==> src/rtl/uart_fft_pkg.sv <==
// Shared definitions for the UART-to-FFT sample path: state encodings, sample width
// and the default frame sync marker.
package uart_fft_pkg;

    localparam int unsigned SAMPLE_W = 16;
    localparam logic [7:0]  SYNC_BYTE_DEFAULT = 8'hA5;

    localparam logic [2:0] S_SYNC = 3'd0;
    localparam logic [2:0] S_LO   = 3'd1;
    localparam logic [2:0] S_HI   = 3'd2;
    localparam logic [2:0] S_WAIT = 3'd3;
    localparam logic [2:0] S_CSUM = 3'd4;

    typedef enum logic [2:0] {
        ST_SYNC = S_SYNC,
        ST_LO   = S_LO,
        ST_HI   = S_HI,
`ifdef FRAME_CHECKSUM_EN
        ST_CSUM = S_CSUM,
`endif
        ST_WAIT = S_WAIT
    } asm_state_e;

endpackage

==> src/rtl/uart_byte_timeout.sv <==
// Loadable down-counter: restarts from i_load_val on i_clr, counts while i_en and
// pulses o_expire (combinationally) on the enabled cycle it sits at zero.
module uart_byte_timeout #(
    parameter int unsigned WIDTH = 16
) (
    input  logic             i_clk,
    input  logic             i_rst,
    input  logic [WIDTH-1:0] i_load_val,
    input  logic             i_clr,
    input  logic             i_en,
    output logic             o_expire
);

    logic [WIDTH-1:0] count_q, count_d;

    always_comb begin
        count_d = count_q;
        if (i_clr) begin
            count_d = i_load_val;
        end else if (i_en && (count_q != '0)) begin
            count_d = count_q - WIDTH'(1);
        end
    end

    assign o_expire = i_en && !i_clr && (count_q == '0);

    always_ff @(posedge i_clk) begin
        if (i_rst) begin
            count_q <= '0;
        end else begin
            count_q <= count_d;
        end
    end

endmodule

==> src/rtl/uart_frame_assembler.sv <==
// Hunts for a sync byte, packs little-endian byte pairs into 16-bit samples for the FFT
// sample RAM and holds each full frame until acked. FRAME_CHECKSUM_EN adds a sum byte.
module uart_frame_assembler
    import uart_fft_pkg::*;
#(
    parameter int unsigned FRAME_LEN     = 256,
    parameter int unsigned ADDR_WIDTH    = 8,
    parameter logic [7:0]  SYNC_BYTE     = SYNC_BYTE_DEFAULT,
    parameter int unsigned TIMEOUT_TICKS = 2816
) (
    input  logic                  i_clk,
    input  logic                  i_rst,
    input  logic                  i_rx_flag,
    input  logic [7:0]            i_rx_byte,
    output logic                  o_wr_en,
    output logic [ADDR_WIDTH-1:0] o_wr_addr,
    output logic [SAMPLE_W-1:0]   o_wr_data,
    output logic                  o_frame_ready,
    input  logic                  i_frame_ack,
    output logic                  o_overrun,
`ifdef FRAME_CHECKSUM_EN
    output logic                  o_timeout,
    output logic                  o_csum_err
`else
    output logic                  o_timeout
`endif
);

    localparam logic [ADDR_WIDTH-1:0] LastIdx = ADDR_WIDTH'(FRAME_LEN - 1);
    localparam logic [15:0]           ToLoad  = 16'(TIMEOUT_TICKS - 1);

    asm_state_e            state_q, state_d;
    logic [ADDR_WIDTH-1:0] index_q, index_d;
    logic [7:0]            lo_q, lo_d;
    logic                  wr_en_q, wr_en_d;
    logic [ADDR_WIDTH-1:0] wr_addr_q, wr_addr_d;
    logic [SAMPLE_W-1:0]   wr_data_q, wr_data_d;
    logic                  ready_q, ready_d;
    logic                  overrun_q, overrun_d;
    logic                  timeout_q, timeout_d;
`ifdef FRAME_CHECKSUM_EN
    logic [7:0]            sum_q, sum_d;
    logic                  csum_err_q, csum_err_d;
`endif

    logic byte_v;
    logic running;
    logic expire;

    assign byte_v = ~i_rx_flag;

`ifdef FRAME_CHECKSUM_EN
    assign running = (state_q == ST_LO) || (state_q == ST_HI) || (state_q == ST_CSUM);
`else
    assign running = (state_q == ST_LO) || (state_q == ST_HI);
`endif

    // Idle states hold the counter in reload so every in-frame stretch starts fresh.
    uart_byte_timeout #(
        .WIDTH (16)
    ) u_timeout (
        .i_clk      (i_clk),
        .i_rst      (i_rst),
        .i_load_val (ToLoad),
        .i_clr      (byte_v || !running),
        .i_en       (running),
        .o_expire   (expire)
    );

    always_comb begin
        state_d   = state_q;
        index_d   = index_q;
        lo_d      = lo_q;
        wr_en_d   = 1'b0;
        wr_addr_d = wr_addr_q;
        wr_data_d = wr_data_q;
        overrun_d = overrun_q;
        timeout_d = 1'b0;
`ifdef FRAME_CHECKSUM_EN
        sum_d      = sum_q;
        csum_err_d = 1'b0;
`endif
        unique case (state_q)
            ST_SYNC: begin
                if (byte_v && (i_rx_byte == SYNC_BYTE)) begin
                    state_d = ST_LO;
                    index_d = '0;
`ifdef FRAME_CHECKSUM_EN
                    sum_d   = '0;
`endif
                end
            end
            ST_LO: begin
                if (byte_v) begin
                    lo_d    = i_rx_byte;
                    state_d = ST_HI;
`ifdef FRAME_CHECKSUM_EN
                    sum_d   = sum_q + i_rx_byte;
`endif
                end
            end
            ST_HI: begin
                if (byte_v) begin
                    wr_en_d   = 1'b1;
                    wr_addr_d = index_q;
                    wr_data_d = {i_rx_byte, lo_q};
`ifdef FRAME_CHECKSUM_EN
                    sum_d     = sum_q + i_rx_byte;
`endif
                    if (index_q == LastIdx) begin
                        index_d = '0;
`ifdef FRAME_CHECKSUM_EN
                        state_d = ST_CSUM;
`else
                        state_d = ST_WAIT;
`endif
                    end else begin
                        index_d = index_q + ADDR_WIDTH'(1);
                        state_d = ST_LO;
                    end
                end
            end
`ifdef FRAME_CHECKSUM_EN
            ST_CSUM: begin
                if (byte_v) begin
                    if (i_rx_byte == sum_q) begin
                        state_d = ST_WAIT;
                    end else begin
                        state_d    = ST_SYNC;
                        csum_err_d = 1'b1;
                    end
                end
            end
`endif
            ST_WAIT: begin
                // A byte arriving with the ack is still lost, so it still flags overrun.
                if (byte_v) begin
                    overrun_d = 1'b1;
                end
                if (i_frame_ack) begin
                    state_d = ST_SYNC;
                end
            end
            default: state_d = ST_SYNC;
        endcase

        if (expire) begin
            state_d   = ST_SYNC;
            index_d   = '0;
            timeout_d = 1'b1;
        end

        ready_d = (state_d == ST_WAIT);
    end

    always_ff @(posedge i_clk) begin
        if (i_rst) begin
            state_q   <= ST_SYNC;
            index_q   <= '0;
            lo_q      <= '0;
            wr_en_q   <= 1'b0;
            wr_addr_q <= '0;
            wr_data_q <= '0;
            ready_q   <= 1'b0;
            overrun_q <= 1'b0;
            timeout_q <= 1'b0;
`ifdef FRAME_CHECKSUM_EN
            sum_q      <= '0;
            csum_err_q <= 1'b0;
`endif
        end else begin
            state_q   <= state_d;
            index_q   <= index_d;
            lo_q      <= lo_d;
            wr_en_q   <= wr_en_d;
            wr_addr_q <= wr_addr_d;
            wr_data_q <= wr_data_d;
            ready_q   <= ready_d;
            overrun_q <= overrun_d;
            timeout_q <= timeout_d;
`ifdef FRAME_CHECKSUM_EN
            sum_q      <= sum_d;
            csum_err_q <= csum_err_d;
`endif
        end
    end

    assign o_wr_en       = wr_en_q;
    assign o_wr_addr     = wr_addr_q;
    assign o_wr_data     = wr_data_q;
    assign o_frame_ready = ready_q;
    assign o_overrun     = overrun_q;
    assign o_timeout     = timeout_q;
`ifdef FRAME_CHECKSUM_EN
    assign o_csum_err    = csum_err_q;
`endif

endmodule

==> config.mk <==
export PLATFORM = ihp-sg13g2
export DESIGN_NAME = uart_frame_assembler
export DESIGN_NICKNAME = d
export VERILOG_FILES = /design/src/rtl/uart_fft_pkg.sv /design/src/rtl/uart_byte_timeout.sv /design/src/rtl/uart_frame_assembler.sv
export SDC_FILE = /design/constraint.sdc
export NUM_CORES = 1
export LEC_CHECK = 0
export ABC_AREA = 1
export CORE_ASPECT_RATIO = 0.5
export CORE_UTILIZATION = 55
export DETAILED_ROUTE_END_ITERATION = 7
export DONT_BUFFER_PORTS = 1
export PLACE_DENSITY = 0.79
export SLEW_MARGIN = 20
export SYNTH_ARGS = -nofsm -noshare
export SYNTH_HDL_FRONTEND = slang
export SYNTH_SLANG_ARGS = --single-unit
==> constraint.sdc <==
create_clock -name i_clk -period 2 [get_ports i_clk]
set_clock_uncertainty 0.15 [all_clocks]
set_input_delay 0.4 -clock i_clk [delete_from_list [all_inputs] [get_ports i_clk]]
set_output_delay 0.4 -clock i_clk [all_outputs]
set_load 0.05 [all_outputs]
==> summary.txt <==
Run status
  – Status: finished with violations
  – Failing checks: max-fanout violations

Finish
  – Fraction of layout cells with a size suffix above 1: 6.010%
  – Finished Core Util: 69.80%
  – N_diodes: 0
  – Nets: 428
  – Most frequent cells in the layout: 62 x dfrbpq_1, 62 x tiehi, 57 x a21oi_1, 50 x inv_1, 38 x nand2_1
  – Filler Cell Count: 406
  – Layout area overhead: 18.13%
  – Post-route cell area: 6136 µm²

Timing
  – Max-fanout violation count: 1
  – Rel. slew slack: 88.37%
  – Hold Vio Cnt, Final: 0
  – Final setup TNS: 0 ns
  – Final setup margin: 0.1770 ns
  – Fin crit share: 91.15%
  – Min Tclk post-route: 1.823 ns
  – Worst-margin pin slew: 0.2916 ns
  – Final max-slew violation count: 0
  – # setup viols final: 0
  – Unrepaired setup endpoints after global routing: false
  – F_max: 548.5 MHz

CTS
  – Number of clock sinks: 62
  – Bufs on Longest Clock Path: 2
  – CTS tree: done
  – Total CTS buffers: 17
  – H-tree depth: 4
  – Worst-Skew Late Latency: 0.32 ns
  – CTS resizes: 0
  – Clock root cell: buf_4
  – Clk slew on worst S/H paths: 0.03 ns

Setup path
  – Critical Path, Cell by Cell: nor2_2 > nand4_1 > nor3_2 > nand4_1 > buf_2 > nor2_2 > nand3_1 > nand2_2 > buf_1 > o21ai_1
  – CP endpoint kind: flip-flop
  – Worst-path fanout max: 8
  – Slowest stage cell, crit path: nand4_1
  – Family with the most delay on the worst path: simple AND/OR/NAND/NOR gates
  – CP peak stage delay: 0.25 ns
  – Startpoint types: flip-flop
  – Worst setup path class: reg2reg
  – Critical Path RT: 2.05 ns
  – Buffers plus inverters on the worst setup path: 2
  – Critical Path AT: 1.88 ns

Routing
  – Via density: 5.541
  – DRC errors left: 0
  – Initial drt markers: 103
  – Pre-Repair DR Iteration Count: 4
  – Post-route ant nets: 0
  – DR vias: 2305
  – WL per Instance: 20.88 µm
  – Routed WL: 8684 µm

Power and ir drop
  – Clock power frac: 34.9%
  – Switching pwr: 0.3773 mW
  – Total leakage power: 197.2 nW
  – Sequential share of power: 63.0%
  – Sw frac: 14.10%
  – Worst VDD drop: 6.212 mV
  – Power per cell area: 436.2 nW/µm²
  – Comb power frac: 2.1%
  – Pint: 2.299 mW

Placed design
  – Placed cell areas: 5701 µm²
  – Pre-CTS setup slack: 0.1532 ns
  – Buffers on Ports: 0
  – Final Wtd Congestion: 0.5483
  – DP HPWL: 6806 µm

Die
  – # IOs: 40
  – Die Ht: 103.7 µm
  – Row cnt: 17
  – Tapcell Cnt: 0
  – DIE AREA: 17890 µm²
  – Initial Utilization: 59.09%
  – Die W: 172.4 µm
  – Core area: 8791 µm²

Yosys
  – Total of warnings raised by yosys: 1
  – Leading post-synthesis cells by cell area: dfrbpq_1 58%, a21oi_1 10%, o21ai_1 6.5%, nand2_1 5.3%, inv_1 5.0%
  – Cell area after synthesis: 5195 µm²
  – Synth cell types: 22
  – Syn_area_per_cell: 16.13 µm²
  – Post-synth top area share: 58.47%
  – Synth Instances: 322
  – Synth Register Bits: 62
  – Leading area contributor after synthesis: dfrbpq_1
  – Seq/Total Area, Yosys: 58.47%

GRT
  – First-pass GRT wire length: 14570 µm
  – Initial antenna violation count: 0
  – Total GRT Usage: 7.283%
  – Vias in the first global route: 2359
  – Largest net degree at the start of global routing: 17
  – Global route total overflow: 0

Hold path
  – Hold Path Class: in2reg

Job
  – Maxcap violations: 0
## cells by family after synthesis
group | count (synthesis) | synth area share (%)
DFF | 62 | 58.47
and+or+nand+nor | 95 | 15.16
buffers and inverters | 60 | 7.021
xor gates and xnor gates | 9 | 2.515
AOI/OAI and AO/OA | 95 | 16.70
other | 1 | 0.1397
## area by class of cell
cell class,instances,area [µm²],area share (%)
tie,62,450.0,7.333
multi-input combinational,199,1785,29.10
clock buffer,17,391.9,6.387
clock inverter,2,10.89,0.1774
timing repair buffer,26,199.6,3.253
inverter,48,261.3,4.258
sequential,62,3037,49.50
## synth_stat cells, drive strengths merged
master,instances
a21oi,58
and2,1
buf,12
dfrbpq,62
inv,48
nand2,40
nand2b,1
nand3,11
nand4,2
nor2,21
nor2b,3
nor3,14
nor4,2
o21ai,37
tiehi,1
xnor2,8
xor2,1
## metrics by stage
step / power (mW) / hold slack (ns) / std cells
2_1_floorplan: 1.743 / 0.1190 / 383
3_3_place_gp: 1.751 / 0.1306 / 394
3_5_place_dp: 1.753 / 0.1330 / 394
4_1_cts: 2.695 / 0.01511 / 414
5_1_grt: 2.763 / 0.007186 / 416
6_report: 2.677 / 0.02592 / 416
## path summary, 6_finish.rpt
kind | startpoint | endpoint | slack (ns) | cells after the start
worst max-delay path | u_timeout.count_q[0]$_SDFFE_PP0P_ | u_timeout.count_q[9]$_SDFFE_PP0P_ | 0.18 | 10
worst min-delay path | i_rx_byte[1] | o_wr_data[9]$_SDFFE_PP0P_ | 0.03 | 2
worst max register to register | u_timeout.count_q[0]$_SDFFE_PP0P_ | u_timeout.count_q[9]$_SDFFE_PP0P_ | 0.18 | 10
worst min register to register | lo_q[3]$_SDFFE_PP0P_ | lo_q[3]$_SDFFE_PP0P_ | 0.14 | 2
## sequential cells by signal, summed over array words and instances, names as in the netlist
signal and cells:
o_frame_ready 1, o_wr_en 1, u_timeout.count_q 16, state_q 2, index_q 8, o_wr_data 16
o_timeout 1, o_wr_addr 8, lo_q 8, o_overrun 1
## power by group through the flow
| stage | combinational [mW] | sequential (mW) | clock, mW |
|---|---|---|---|
| after floorplan | 0.0414 | 1.70 | 0 |
| after global placement | 0.0491 | 1.70 | 0 |
| after detailed placement | 0.0503 | 1.70 | 0 |
| after CTS | 0.0525 | 1.69 | 0.956 |
| after global routing | 0.0644 | 1.69 | 1.01 |
| final | 0.0550 | 1.69 | 0.935 |
## per-layer routing
layer	up-vias	routed length (µm)	track usage, %
Metal5	-	7	0
Metal3	53	3726	11.24
Metal2	1008	4701	18.57
Metal4	2	249	0.1015
Metal1	1242	-	-
## what timing repair did
action | CTS | global route
setup buffers | 0 | 2
hold buffers | 1 | 0
endpoints found under the hold margin | 3 | 0
endpoints found under the setup margin | 0 | 14
Note: power is estimated with default switching activity, not from simulation.
